--- src/rtl/softmax_job_sched_pkg.sv ---
// Shared definitions for the softmax job scheduler.
//   sched_state_e : scheduler FSM state encoding (also visible on dbg_state)
//   ERR_*         : completion status codes reported on cmpl_err
package softmax_job_sched_pkg;

  typedef enum logic [2:0] {
    ST_IDLE  = 3'd0,
    ST_CHECK = 3'd1,
    ST_INIT  = 3'd2,
    ST_START = 3'd3,
    ST_MAX   = 3'd4,
    ST_TAIL  = 3'd5,
    ST_FLUSH = 3'd6,
    ST_COMPL = 3'd7
  } sched_state_e;

  localparam logic [1:0] ERR_OK      = 2'b00;
  localparam logic [1:0] ERR_EMPTY   = 2'b01;
  localparam logic [1:0] ERR_TIMEOUT = 2'b10;
  localparam logic [1:0] ERR_LEN     = 2'b11;

endpackage

--- src/rtl/softmax_job_sched_desc_fifo.sv ---
// Descriptor queue for the softmax job scheduler.
// Synchronous show-ahead FIFO: dout always presents the oldest entry while
// empty is low, so the consumer can latch it in the same cycle it pops.
// Ports:
//   clk, reset_n : clock, asynchronous active-low reset (pointers only)
//   push, din    : write an entry (ignored when full unless popping too)
//   pop, dout    : remove the oldest entry / oldest entry contents
//   full, empty  : occupancy flags
module softmax_job_sched_desc_fifo #(
  parameter int W     = 8,
  parameter int DEPTH = 4
) (
  input  logic         clk,
  input  logic         reset_n,
  input  logic         push,
  input  logic [W-1:0] din,
  input  logic         pop,
  output logic [W-1:0] dout,
  output logic         full,
  output logic         empty
);

  localparam int AW = (DEPTH > 1) ? $clog2(DEPTH) : 1;

  logic [W-1:0] mem [DEPTH];
  // One extra pointer bit separates the full and empty cases.
  logic [AW:0]  wptr_q, rptr_q;
  logic         do_push, do_pop;

  assign empty = (wptr_q == rptr_q);
  assign full  = (wptr_q[AW] != rptr_q[AW]) && (wptr_q[AW-1:0] == rptr_q[AW-1:0]);

  // A push into a full queue is accepted when a pop frees a slot in the same cycle.
  assign do_push = push && (!full || pop);
  assign do_pop  = pop && !empty;

  assign dout = mem[rptr_q[AW-1:0]];

  always_ff @(posedge clk or negedge reset_n) begin
    if (!reset_n) begin
      wptr_q <= '0;
      rptr_q <= '0;
    end else begin
      if (do_push) wptr_q <= wptr_q + 1'b1;
      if (do_pop)  rptr_q <= rptr_q + 1'b1;
    end
  end

  always_ff @(posedge clk) begin
    if (do_push) mem[wptr_q[AW-1:0]] <= din;
  end

endmodule

--- src/rtl/softmax_job_sched.sv ---
// Job scheduler for the softmax engine.
// Queues vector descriptors, launches one softmax run per descriptor
// (sm_init then sm_start), holds the source range stable for the whole run,
// generates result-write addresses while the engine streams outputs and
// reports a completion status per job.
// Ports:
//   clk, reset_n                    : clock, asynchronous active-low reset
//   req_valid/req_ready             : descriptor handshake
//   req_start_addr/end_addr/dst/id  : descriptor fields (end is exclusive)
//   timeout_cycles                  : watchdog limit for MAX+TAIL, 0 disables
//   sm_init/sm_start/sm_reset       : control pulses / flush to softmax
//   sm_start_addr/sm_end_addr       : source range held for the running job
//   sm_mode1_done, sm_done          : softmax max-pass done / output valid
//   wr_en, wr_addr                  : result write strobe and address
//   cmpl_valid/cmpl_id/cmpl_err     : 1-cycle completion report
//   busy                            : FSM active or descriptors pending
//   dbg_state                       : current FSM state
//
// Handshake: a descriptor is transferred on every rising clk edge where
// req_valid and req_ready are both high. req_ready depends only on queue
// occupancy (never on req_valid); a requester holding req_valid while
// req_ready is low must keep the descriptor fields stable.
module softmax_job_sched
  import softmax_job_sched_pkg::*;
#(
  parameter int ADDRW      = 16,
  parameter int ID_W       = 4,
  parameter int FIFO_DEPTH = 4,
  parameter int TO_W       = 16
) (
  input  logic             clk,
  input  logic             reset_n,
  input  logic             req_valid,
  output logic             req_ready,
  input  logic [ADDRW-1:0] req_start_addr,
  input  logic [ADDRW-1:0] req_end_addr,
  input  logic [ADDRW-1:0] req_dst_addr,
  input  logic [ID_W-1:0]  req_id,
  input  logic [TO_W-1:0]  timeout_cycles,
  output logic             sm_init,
  output logic             sm_start,
  output logic             sm_reset,
  output logic [ADDRW-1:0] sm_start_addr,
  output logic [ADDRW-1:0] sm_end_addr,
  input  logic             sm_mode1_done,
  input  logic             sm_done,
  output logic             wr_en,
  output logic [ADDRW-1:0] wr_addr,
  output logic             cmpl_valid,
  output logic [ID_W-1:0]  cmpl_id,
  output logic [1:0]       cmpl_err,
  output logic             busy,
  output logic [2:0]       dbg_state
);

  localparam int DW = 3*ADDRW + ID_W;

  sched_state_e     state_q, state_d;
  logic             pop_c;

  logic [DW-1:0]    fifo_din, fifo_dout;
  logic             fifo_full, fifo_empty, fifo_push;

  logic [ADDRW-1:0] start_q, end_q, dst_q;
  logic [ID_W-1:0]  id_q;
  logic [1:0]       err_q;
  logic [TO_W-1:0]  wdog_q, wdog_inc;
  logic [ADDRW-1:0] wcnt_q, wcnt_sat, len;
  logic             wr_en_q;
  logic [ADDRW-1:0] wr_addr_q;
  logic             sm_done_q;
  logic             flush_cnt_q;
  logic             range_empty, done_fall, timeout_hit;

  // ------------------------------------------------------------------
  // Descriptor queue
  // ------------------------------------------------------------------
  assign fifo_din  = {req_start_addr, req_end_addr, req_dst_addr, req_id};
  assign req_ready = ~fifo_full;
  assign fifo_push = req_valid & req_ready;

  softmax_job_sched_desc_fifo #(
    .W     (DW),
    .DEPTH (FIFO_DEPTH)
  ) u_desc_fifo (
    .clk     (clk),
    .reset_n (reset_n),
    .push    (fifo_push),
    .din     (fifo_din),
    .pop     (pop_c),
    .dout    (fifo_dout),
    .full    (fifo_full),
    .empty   (fifo_empty)
  );

  // ------------------------------------------------------------------
  // Datapath helpers
  // ------------------------------------------------------------------
  assign range_empty = (end_q <= start_q);
  assign len         = end_q - start_q;
  assign done_fall   = sm_done_q & ~sm_done;
  assign timeout_hit = (timeout_cycles != '0) && (wdog_q >= timeout_cycles);
  assign wdog_inc    = (&wdog_q) ? wdog_q : wdog_q + TO_W'(1);
  assign wcnt_sat    = (&wcnt_q) ? wcnt_q : wcnt_q + ADDRW'(1);

  // ------------------------------------------------------------------
  // FSM
  // ------------------------------------------------------------------
  always_ff @(posedge clk or negedge reset_n) begin
    if (!reset_n) state_q <= ST_IDLE;
    else          state_q <= state_d;
  end

  always_comb begin
    state_d = state_q;
    pop_c   = 1'b0;
    case (state_q)
      ST_IDLE: begin
        if (!fifo_empty) begin
          pop_c   = 1'b1;
          state_d = ST_CHECK;
        end
      end
      ST_CHECK: state_d = range_empty ? ST_COMPL : ST_INIT;
      ST_INIT:  state_d = ST_START;
      ST_START: state_d = ST_MAX;
      ST_MAX: begin
        if (timeout_hit)        state_d = ST_FLUSH;
        else if (sm_mode1_done) state_d = ST_TAIL;
      end
      ST_TAIL: begin
        // Timeout has priority over a same-cycle end of the output stream.
        if (timeout_hit)    state_d = ST_FLUSH;
        else if (done_fall) state_d = ST_COMPL;
      end
      ST_FLUSH: begin
        if (flush_cnt_q) state_d = ST_COMPL;
      end
      ST_COMPL: begin
        // Chain straight into the next descriptor so back-to-back jobs
        // reach CHECK one cycle after the completion pulse.
        if (!fifo_empty) begin
          pop_c   = 1'b1;
          state_d = ST_CHECK;
        end else begin
          state_d = ST_IDLE;
        end
      end
      default: state_d = ST_IDLE;
    endcase
  end

  // ------------------------------------------------------------------
  // Descriptor latch, watchdog, write counter, status
  // ------------------------------------------------------------------
  always_ff @(posedge clk or negedge reset_n) begin
    if (!reset_n) begin
      start_q     <= '0;
      end_q       <= '0;
      dst_q       <= '0;
      id_q        <= '0;
      err_q       <= ERR_OK;
      wdog_q      <= '0;
      wcnt_q      <= '0;
      wr_en_q     <= 1'b0;
      wr_addr_q   <= '0;
      sm_done_q   <= 1'b0;
      flush_cnt_q <= 1'b0;
    end else begin
      sm_done_q   <= sm_done;
      flush_cnt_q <= (state_q == ST_FLUSH);
      // Write strobe is sm_done delayed by one cycle, only for the running job.
      wr_en_q     <= (state_q == ST_TAIL) && sm_done;

      if (pop_c) {start_q, end_q, dst_q, id_q} <= fifo_dout;

      case (state_q)
        ST_CHECK: begin
          if (range_empty) err_q <= ERR_EMPTY;
        end
        ST_START: begin
          wdog_q <= '0;
          wcnt_q <= '0;
        end
        ST_MAX: wdog_q <= wdog_inc;
        ST_TAIL: begin
          wdog_q <= wdog_inc;
          if (sm_done) begin
            wr_addr_q <= dst_q + wcnt_q;
            wcnt_q    <= wcnt_sat;
          end
          if (done_fall && !timeout_hit)
            err_q <= (wcnt_q == len) ? ERR_OK : ERR_LEN;
        end
        ST_FLUSH: err_q <= ERR_TIMEOUT;
        default: ;
      endcase
    end
  end

  // ------------------------------------------------------------------
  // Outputs
  // ------------------------------------------------------------------
  assign sm_init       = (state_q == ST_INIT);
  assign sm_start      = (state_q == ST_START);
  // Softmax is held in reset for as long as the scheduler itself is.
  assign sm_reset      = ~reset_n | (state_q == ST_FLUSH);
  assign sm_start_addr = start_q;
  assign sm_end_addr   = end_q;
  assign wr_en         = wr_en_q;
  assign wr_addr       = wr_addr_q;
  assign cmpl_valid    = (state_q == ST_COMPL);
  assign cmpl_id       = id_q;
  assign cmpl_err      = err_q;
  assign busy          = (state_q != ST_IDLE) | ~fifo_empty;
  assign dbg_state     = state_q;

endmodule
--- config.mk ---
export PLATFORM = ihp-sg13g2
export DESIGN_NAME = softmax_job_sched
export DESIGN_NICKNAME = d
export VERILOG_FILES = /design/src/rtl/softmax_job_sched_pkg.sv /design/src/rtl/softmax_job_sched_desc_fifo.sv /design/src/rtl/softmax_job_sched.sv
export SDC_FILE = /design/constraint.sdc
export NUM_CORES = 1
export LEC_CHECK = 0
export BUFFER_PORTS_ARGS = -buffer_cell sg13g2_buf_2
export CORE_UTILIZATION = 40
export DETAILED_ROUTE_END_ITERATION = 6
export SLEW_MARGIN = 25
export SYNTH_ARGS = -nofsm -noshare
export SYNTH_HDL_FRONTEND = slang
export SYNTH_SLANG_ARGS = --single-unit
--- constraint.sdc ---
create_clock -name clk -period 4.95 [get_ports clk]
set_input_delay 0.495 -clock clk [delete_from_list [all_inputs] [get_ports clk]]
set_output_delay 0.495 -clock clk [all_outputs]
set_load 0.03 [all_outputs]
==> flow_metrics.env, run 1 <==
export IMPL_drc=0
export IMPL_root_buffer="buf_8"
export IMPL_synthXorXnorAreaFrac_pct=3.57
export IMPL_fin_nets=1887
export IMPL_synth_seq_cells=322
export IMPL_ant_nets=0
export IMPL_totalWireLength_um=56800
export IMPL_die_w_um=311
export IMPL_hp_start="sm_done"
export IMPL_core_area_mm2=0.0750
export IMPL_end_kind="flip-flop"
export IMPL_yosysTopAreaCell="dfrbpq_1"
export IMPL_cts_tree="built"
export IMPL_rr_endpoint="dst_q[14]"
export IMPL_synth_most_common_cell="dfrbpq_1"
export IMPL_drive_gt1_share_pct=11.4
export IMPL_initial_core_util_pct=40.6
export IMPL_fin_ws_ns=2.61
export IMPL_wl_metal3_um=26700
export IMPL_wl_metal2_um=29000
export IMPL_max_slew_worst_pin_slew_ns=0.563
export IMPL_required_ns=5.15
export IMPL_hp_class="primary input to flip-flop"
export IMPL_relSlewSlack_pct=77.5
export IMPL_htree_levels=3
export IMPL_clk_pin_slew_worst_paths_ns=0.03
export IMPL_synth_top_area_share_pct=51.8
export IMPL_synth_commonest_cells="dfrbpq_1, mux2_1, o21ai_1"
export IMPL_ir_drop_v=0.00573
export IMPL_via_per_inst=6.19
export IMPL_die_h_um=311
export IMPL_cts_buffer_depth=3
export IMPL_gp_congestion=0.513
export IMPL_cts_buffers=50
export IMPL_reg2reg_from="u_desc_fifo.rptr_q[1]"
export IMPL_ys_warn_count=1
export IMPL_grt_overflow=0
export IMPL_synth_simple_gate_area_share_pct=11.1
export IMPL_dieArea_mm2=0.0967
export IMPL_synth_cells=1468
export IMPL_final_hold_violation_count=0
export IMPL_worstSetupStartpointType="flip-flop"
export IMPL_dp_worst_setup_slack_ns=2.63
export IMPL_netlist_area_mm2=0.0305
export IMPL_reg2reg_depth=9
export IMPL_powerDensity_mw_per_mm2=346
export IMPL_clk_latency_ns=0.33
export IMPL_r2r_slack_ns=2.61
export IMPL_fillers=4267
export IMPL_period_share_pct=47.2
export IMPL_finalClockSkew_ns=0.00749
export IMPL_drv_fanout=0
export IMPL_ctsHoldBuffers=0
export IMPL_dpl_cell_area_mm2=0.0325
export IMPL_period_minus_slack_ns=2.34
export IMPL_tap_cells=0
export IMPL_synth_comb_area_leader="multiplexers"
export IMPL_outcome="finished, final reports clean"
export IMPL_drt_pass1_iter_count=4
export IMPL_grt_setup_unrepaired="no"
export IMPL_path_class="flip-flop to flip-flop"
export IMPL_hpwl_um=44600
export IMPL_p_leak_uw=2.73
export IMPL_fmax_ghz=0.428
export IMPL_ioPinCount=137
export IMPL_grt_pass1_wl_um=86000
export IMPL_synth_compound_area_share_pct=6.27
export IMPL_antenna_found_initial=0
export IMPL_cp_max_fo=8
export IMPL_yosysUniqueCellTypes=37
export IMPL_diodes=0
export IMPL_area_growth_pct=14.6
export IMPL_fin_setup_tns_ns=0
export IMPL_drt_iter0_drc=704
export IMPL_wl_per_cell_um=31.2
export IMPL_first_global_vias=11700
export IMPL_routed_wl_metal4_um=1010
export IMPL_timing_hold_ws_ns=0.279
export IMPL_grt_max_degree=9
export IMPL_cts_setup_buffers=0
export IMPL_vias=11300
export IMPL_holdPathStages=1
export IMPL_port_buffers=136
export IMPL_synthMuxAreaShare_pct=21.7
export IMPL_drv_slew=0
export IMPL_fin_area_mm2=0.0349
export IMPL_num_rows=72
export IMPL_synthTopCellsByArea="dfrbpq_1, mux2_1, mux4_1"
export IMPL_endpoint="dst_q[14]"
export IMPL_setup_violations=0
export IMPL_cts_num_sinks=322
export IMPL_syn_avg_cell_area_um2=20.7
export IMPL_cts_resized_gates=0
export IMPL_grt_total_usage_pct=7.56
export IMPL_maxCapViolCount=0
export IMPL_startpoint="u_desc_fifo.rptr_q[1]"
export IMPL_synth_seq_area_share_pct=51.8
export IMPL_cp_data_arrival_time_ns=2.54
export IMPL_synth_ff_type="dfrbpq_1"
power by group:
| part | internal [uW] | total [uW] | switching [uW] |
|---|---|---|---|
| registers | 5200 | 5780 | 579 |
| logic | 2050 | 3950 | 1900 |
| clock network | 1560 | 2340 | 772 |
logic make-up (layout without fill, tap and decap cells):
family | after synthesis | count (layout)
flops | 322 | 322
mux | 307 | 307
buf+inv | 195 | 340
compound gates | 192 | 192
xor+xnor | 75 | 75
simple gates | 376 | 376
other cells | 1 | 208
per-stage QoR:
stage / utilization [%] / std cells / power, uW
5_1_grt: 46.6 / 1820 / 12700
6_report: 46.6 / 1820 / 12100
4_1_cts: 46.6 / 1820 / 12100
3_5_place_dp: 43.3 / 1762 / 9780
3_3_place_gp: 43.3 / 1762 / 9690
2_1_floorplan: - / 1675 / 8810
routing by layer:
| layer | global-route usage (%) | part of all wire [%] | vias up |
|---|---|---|---|
| Metal1 | - | - | 5967 |
| Metal2 | 17.8 | 51 | 5139 |
| Metal3 | 12.8 | 47 | 162 |
| Metal4 | 0.136 | 1.8 | 5 |
| Metal5 | 0 | 0.091 | - |
worst max-delay path, stage by stage (launching register included):
cell      delay (ns)
dfrbpq_1        0.29
xor2_1          0.17
nor2_1          0.07
nand2b_1        0.13
inv_1           0.07
a21oi_1         0.41
buf_1           0.37
buf_1           0.24
buf_1           0.25
mux2_1          0.21
how the worst min path moves through the flow:
stage	to	slack [ns]
2_1_floorplan	u_desc_fifo.rptr_q[2]	0.27
3_3_place_gp	wr_addr[8]	0.28
3_5_place_dp	wr_addr[10]	0.28
4_1_cts	sm_done_q	0.24
5_1_grt	sm_done_q	0.22
6_report	sm_done_q	0.28
cell usage in the layout (no fill, tap or decap), types with 31 or more instances in the layout:
cell / netlist / routed
inv_1: 40 / 40
buf_16: 1 / 49
mux2_1: 255 / 255
mux4_1: 52 / 52
o21ai_1: 115 / 115
a21oi_1: 34 / 34
dfrbpq_1: 322 / 322
nor2b_1: 31 / 31
xnor2_1: 56 / 56
nand2b_1: 35 / 35
nand2_1: 83 / 83
buf_2: 47 / 136
nor2_1: 61 / 61
tiehi: 1 / 208
buf_1: 87 / 104
nand3_1: 36 / 36
state kept, by name, summed over array words and instances (netlist names):
signal              count
cmpl_err                2
cmpl_id                 4
dbg_state               3
dst_q                  16
flush_cnt_q             1
sm_done_q               1
sm_end_addr            16
sm_start_addr          16
u_desc_fifo.mem       208
u_desc_fifo.rptr_q      3
u_desc_fifo.wptr_q      3
wcnt_q                 16
wdog_q                 16
wr_addr                16
wr_en                   1
cell type report:
type,instances,area [um2],share of cell area [%]
Timing Repair Buffer,240,1990,5.69
Inverter,42,232,0.665
Tie cell,208,1510,4.32
Multi-Input combinational cell,950,13000,37.2
Clock buffer,58,2430,6.97
Sequential cell,322,15800,45.2
No activity file was read; power rests on OpenSTA's default activity.
==> run 2, diff against run 1 <==
==> constraint.sdc (replaced) <==
create_clock -name clk -period 2.4 [get_ports clk]
set_input_delay 0.24 -clock clk [delete_from_list [all_inputs] [get_ports clk]]
set_output_delay 0.24 -clock clk [all_outputs]
set_load 0.03 [all_outputs]
==> run 2 against run 1 <==
  * Clock power up 110%
  * Hold slack worse by 0.15 ns
  * Die area unchanged
  * Global-route usage up 0.067 points
  * Highest routed layer is now Metal4
  * Final area up 0.52%
==> flow_metrics.env, run 2 (same netlist as run 1, synthesis figures left out) <==
export IMPL_root_buffer="buf_8"
export IMPL_drv_fanout=0
export IMPL_cp_max_fo=8
export IMPL_clk_latency_ns=0.33
export IMPL_critical_path_top_delay_family="simple AND/OR/NAND/NOR gates"
export IMPL_finalPower_uw=25000
export IMPL_powerDensity_mw_per_mm2=712
export IMPL_cts_setup_buffers=0
export IMPL_worstSetupStartpointType="flip-flop"
export IMPL_via_per_inst=6.19
export IMPL_maxCapViolCount=0
export IMPL_ioPinCount=137
export IMPL_cts_tree="built"
export IMPL_drt_iter0_drc=525
export IMPL_stdcell_count=1832
export IMPL_core_area_mm2=0.0750
export IMPL_clk_pin_slew_worst_paths_ns=0.03
export IMPL_largest_reg_flops=208
export IMPL_period_minus_slack_ns=2.01
export IMPL_dp_worst_setup_slack_ns=0.420
export IMPL_final_hold_violation_count=0
export IMPL_grt_overflow=0
export IMPL_cpPeakStageDelay_ns=0.24
export IMPL_max_slew_worst_pin_slew_ns=0.485
export IMPL_required_ns=2.58
export IMPL_cts_buffer_depth=3
export IMPL_drc=0
export IMPL_ant_nets=0
export IMPL_drv_slew=0
export IMPL_path_class="flip-flop to flip-flop"
export IMPL_placedCellCount=1773
export IMPL_timing_critical_path_buf_inv=1
export IMPL_cts_buffers=50
export IMPL_port_buffers=136
export IMPL_diodes=0
export IMPL_relSlewSlack_pct=80.7
export IMPL_tap_cells=0
export IMPL_grt_setup_unrepaired="no"
export IMPL_fin_ws_ns=0.391
export IMPL_area_growth_pct=15.2
export IMPL_cts_num_sinks=322
export IMPL_dieArea_mm2=0.0967
export IMPL_wl_per_cell_um=31.3
export IMPL_drive_gt1_share_pct=12.2
export IMPL_drt_pass1_iter_count=5
export IMPL_gp_congestion=0.505
export IMPL_ir_drop_v=0.00808
export IMPL_hpwl_um=44900
export IMPL_grt_max_degree=9
export IMPL_setup_violations=0
export IMPL_grt_total_usage_pct=7.62
export IMPL_path_cells="and4_1 -> and3_2 -> and2_1 -> and3_2 -> nand3_1 -> nor2_2 -> a21oi_2 -> nor2_2 -> buf_1 -> o21ai_1 -> o21ai_1"
export IMPL_cp_data_arrival_time_ns=2.19
export IMPL_antenna_found_initial=0
export IMPL_mostFrequentLayoutCells="dfrbpq_1, mux2_1, tiehi, buf_2, o21ai_1"
export IMPL_end_kind="flip-flop"
export IMPL_totalWireLength_um=57300
export IMPL_first_global_vias=12000
export IMPL_p_leak_uw=2.73
export IMPL_outcome="finished, final reports clean"
export IMPL_hp_class="primary input to flip-flop"
export IMPL_die_w_um=311
export IMPL_fmax_ghz=0.498
export IMPL_period_share_pct=83.7
export IMPL_vias=11300
export IMPL_initial_core_util_pct=40.6
export IMPL_fin_nets=1899
export IMPL_die_h_um=311
export IMPL_layout_commonest_cell="dfrbpq_1"
export IMPL_htree_levels=3
export IMPL_num_rows=72
export IMPL_fin_setup_tns_ns=0
export IMPL_finalClockSkew_ns=0.0131
export IMPL_grt_pass1_wl_um=86900
export IMPL_critPathSlowestCell="dfrbpq_1"
export IMPL_cts_resized_gates=0
==> run 2: cell types whose count changed in the layout (fill, tap and decap cells not counted), sizes merged <==
cell / previous run / this run
dlygate4sd3: 0 / 1
buf: 298 / 309
==> run 2: worst register-to-register path: stages, from the launching register on <==
cell and delay, ns:
dfrbpq_1 0.24, and4_1 0.24, and3_2 0.17, and2_1 0.13
and3_2 0.17, nand3_1 0.14, nor2_2 0.10, a21oi_2 0.15
nor2_2 0.17, buf_1 0.20, o21ai_1 0.10, o21ai_1 0.06
==> run 2: final cells by class <==
cell class / instances / area, um2
fillers: 4200 / 39900
flip-flops and latches: 322 / 15800
multi-input cells: 950 / 13000
clock buffers: 58 / 2430
repair buffers: 252 / 2170
tie cells: 208 / 1510
inverters: 42 / 232
==> run 2: timing repair <==
item,CTS,global route
endpoints found under the hold margin,0,1
hold buffers,0,1
setup endpoints to repair,0,0
==> run 2: per-stage QoR <==
stage | cell area [um2] | util [%] | hold WS (ns)
2_1_floorplan | 32000 | - | 0.268
3_3_place_gp | 32700 | 43.5 | 0.278
3_5_place_dp | 32700 | 43.5 | 0.279
4_1_cts | 35100 | 46.8 | 0.00230
5_1_grt | 35100 | 46.8 | 0.0754
6_report | 35100 | 46.8 | 0.132
==> run 2: power breakdown <==
group	internal (uW)	switching, uW
clock	3220	1620
sequential	10700	1160
combinational	4310	3960
total	18300	6740
==> run 2: path summary, 6_finish.rpt <==
check | startpoint | end | slack (ns) | depth (start not counted)
min | req_end_addr[14] | u_desc_fifo.mem[3][34] | 0.13 | 2
max in group asynchronous | reset_n | sm_start_addr[8] | 1.43 | 4
max reg2reg | wcnt_q[1] | wcnt_q[2] | 0.39 | 11
min reg2reg | wr_addr[11] | wr_addr[11] | 0.28 | 2
min in group asynchronous | reset_n | wdog_q[1] | 0.20 | 1
max | wcnt_q[1] | wcnt_q[2] | 0.39 | 11
==> run 2: metal layers <==
metal	vias up	GRT usage (%)	wire [um]
Metal3	140	12.8	26800
Metal4	0	0.267	1080
Metal1	5988	-	-
Metal5	-	0	0
Metal2	5217	17.9	29300
==> run 3, diff against run 2 <==
==> constraint.sdc (replaced) <==
create_clock -name clk -period 1.7 [get_ports clk]
set_input_delay 0.17 -clock clk [delete_from_list [all_inputs] [get_ports clk]]
set_output_delay 0.17 -clock clk [all_outputs]
set_load 0.03 [all_outputs]
==> run 3 against run 2 <==
  * The flow now finishes with violations (setup timing)
  * Sequential cell count is the same
  * Sequential share of layout area down 1.9 points
  * Fmax grew 5.8%
  * Sequential power increased by 39%
  * Clock power is 41% higher
  * Clock skew up 0.0054 ns
  * Final area rose by 4.7%
  * Wire length grew 4.1%
  * Hold slack worse by 0.078 ns
  * Critical path type unchanged
  * Critical endpoint is now cmpl_err[0]
  * Largest power group unchanged
==> flow_metrics.env, run 3 (same netlist as run 1, synthesis figures left out) <==
export IMPL_outcome="finished with violations"
export IMPL_violations="setup timing"
export IMPL_period_share_pct=112
export IMPL_finalClockSkew_ns=0.0185
export IMPL_hpwl_um=46300
export IMPL_layout_commonest_cell="dfrbpq_1"
export IMPL_port_buffers=136
export IMPL_cp_data_arrival_time_ns=2.12
export IMPL_root_buffer="buf_8"
export IMPL_cp_max_fo=6
export IMPL_fin_ws_ns=-0.199
export IMPL_cts_buffer_depth=3
export IMPL_clk_latency_ns=0.34
export IMPL_reg2reg_from="sm_start_addr[0]"
export IMPL_die_w_um=311
export IMPL_area_growth_pct=20.7
export IMPL_drt_pass1_iter_count=4
export IMPL_path_cells="nor2b_2 -> a221oi_1 -> o21ai_1 -> nand3b_1 -> buf_1 -> a221oi_1 -> or3_1 -> o21ai_1 -> and4_1 -> nor4_2 -> o21ai_1"
export IMPL_die_h_um=311
export IMPL_drv_fanout=0
export IMPL_p_leak_uw=2.65
export IMPL_htree_levels=3
export IMPL_wl_per_cell_um=29.6
export IMPL_crit_top_cell="o21ai_1"
export IMPL_critPathSlowestCell="nand3b_1"
export IMPL_dpl_cell_area_mm2=0.0337
export IMPL_clk_pin_slew_worst_paths_ns=0.03
export IMPL_ant_nets=0
export IMPL_dieArea_mm2=0.0967
export IMPL_grt_setup_unrepaired="yes"
export IMPL_grt_total_usage_pct=7.92
export IMPL_cpPeakStageDelay_ns=0.28
export IMPL_ir_drop_v=0.0185
export IMPL_tap_cells=0
export IMPL_powerDensity_mw_per_mm2=996
export IMPL_grt_overflow=0
export IMPL_mostFrequentLayoutCells="dfrbpq_1, mux2_1, buf_1, tiehi, buf_2"
export IMPL_r2r_slack_ns=-0.20
export IMPL_maxCapViolCount=0
export IMPL_drc=0
export IMPL_hp_start="req_start_addr[14]"
export IMPL_antenna_found_initial=0
export IMPL_grt_pass1_wl_um=90700
export IMPL_grt_max_degree=9
export IMPL_hp_class="primary input to flip-flop"
export IMPL_path_class="flip-flop to flip-flop"
export IMPL_cts_tree="built"
export IMPL_fin_nets=2077
export IMPL_finalPower_uw=36600
export IMPL_largest_reg_flops=208
export IMPL_via_per_inst=6.01
export IMPL_gp_congestion=0.516
export IMPL_totalWireLength_um=59600
export IMPL_dp_worst_setup_slack_ns=-0.190
export IMPL_max_slew_worst_pin_slew_ns=0.442
export IMPL_fin_area_mm2=0.0368
export IMPL_timing_critical_path_buf_inv=1
export IMPL_period_minus_slack_ns=1.90
export IMPL_required_ns=1.92
export IMPL_hold_path_end="u_desc_fifo.mem[0][50]"
export IMPL_timing_hold_ws_ns=0.0541
export IMPL_cts_num_sinks=322
export IMPL_cts_buffers=50
export IMPL_holdPathStages=2
export IMPL_rr_endpoint="cmpl_err[0]"
export IMPL_end_kind="flip-flop"
export IMPL_ioPinCount=137
export IMPL_diodes=0
export IMPL_reg2reg_depth=11
export IMPL_critical_path_top_delay_family="simple AND/OR/NAND/NOR gates"
export IMPL_drive_gt1_share_pct=14.8
export IMPL_worstSetupStartpointType="flip-flop"
export IMPL_relSlewSlack_pct=82.4
export IMPL_num_rows=72
export IMPL_setup_violations=3
export IMPL_core_area_mm2=0.0750
export IMPL_final_hold_violation_count=0
export IMPL_first_global_vias=12800
export IMPL_initial_core_util_pct=40.6
export IMPL_vias=12100
export IMPL_fmax_ghz=0.527
export IMPL_drv_slew=0
export IMPL_drt_iter0_drc=597
==> run 3: changes by cell type in the layout (fill, tap and decap cells not counted), moves of 4 or more <==
cell,before,now
dfrbpq_2,0,22
dlygate4sd3_1,1,11
buf_1,100,231
nor4_2,2,7
nor4_1,14,9
buf_2,145,176
buf_8,12,16
dfrbpq_1,322,300
==> run 3: worst max path at each step <==
| stage | from | end | depth (start not counted) |
|---|---|---|---|
| after floorplan | wcnt_q[1] | wcnt_q[13] | 15 |
| after global placement | sm_start_addr[1] | cmpl_err[0] | 12 |
| after detailed placement | sm_start_addr[1] | cmpl_err[0] | 12 |
| after CTS | sm_start_addr[0] | cmpl_err[0] | 10 |
| after global routing | sm_end_addr[8] | cmpl_err[0] | 12 |
| final | sm_start_addr[0] | cmpl_err[0] | 11 |
==> run 3: what timing repair did <==
action,CTS,global route
setup buffers,18,18
setup endpoints to repair,5,79
pin swaps,24,27
resized for setup,6,31
hold buffers,1,10
hold endpoints to repair,1,20
==> run 3: layer usage <==
metal	vias to the layer above	GRT usage, %	routed length (um)
Metal3	232	13.2	27400
Metal2	5508	18.9	30700
Metal5	-	0	0
Metal1	6347	-	-
Metal4	0	0.118	1420
==> run 3: metrics by stage <==
stage,cells,util [%],TNS (ns)
2_1_floorplan,1675,-,-0.372
4_1_cts,1982,48.5,-0.309
3_5_place_dp,1906,45.0,-0.479
6_report,2010,49.0,-0.421
3_3_place_gp,1906,45.0,-0.395
5_1_grt,2010,49.0,-0.837
==> run 3: power by group <==
part	switching [uW]	total [uW]	internal, uW
logic	6330	13200	6860
clock network	2300	6860	4550
registers	1390	16600	15200
==> run 3: area by class of cell <==
class,instances,area (um2)
inverter,42,232
multi-input combinational,950,13100
timing repair buffer,430,3690
clock buffer,58,2430
fill,4140,38200
sequential,322,15800
tie,208,1510
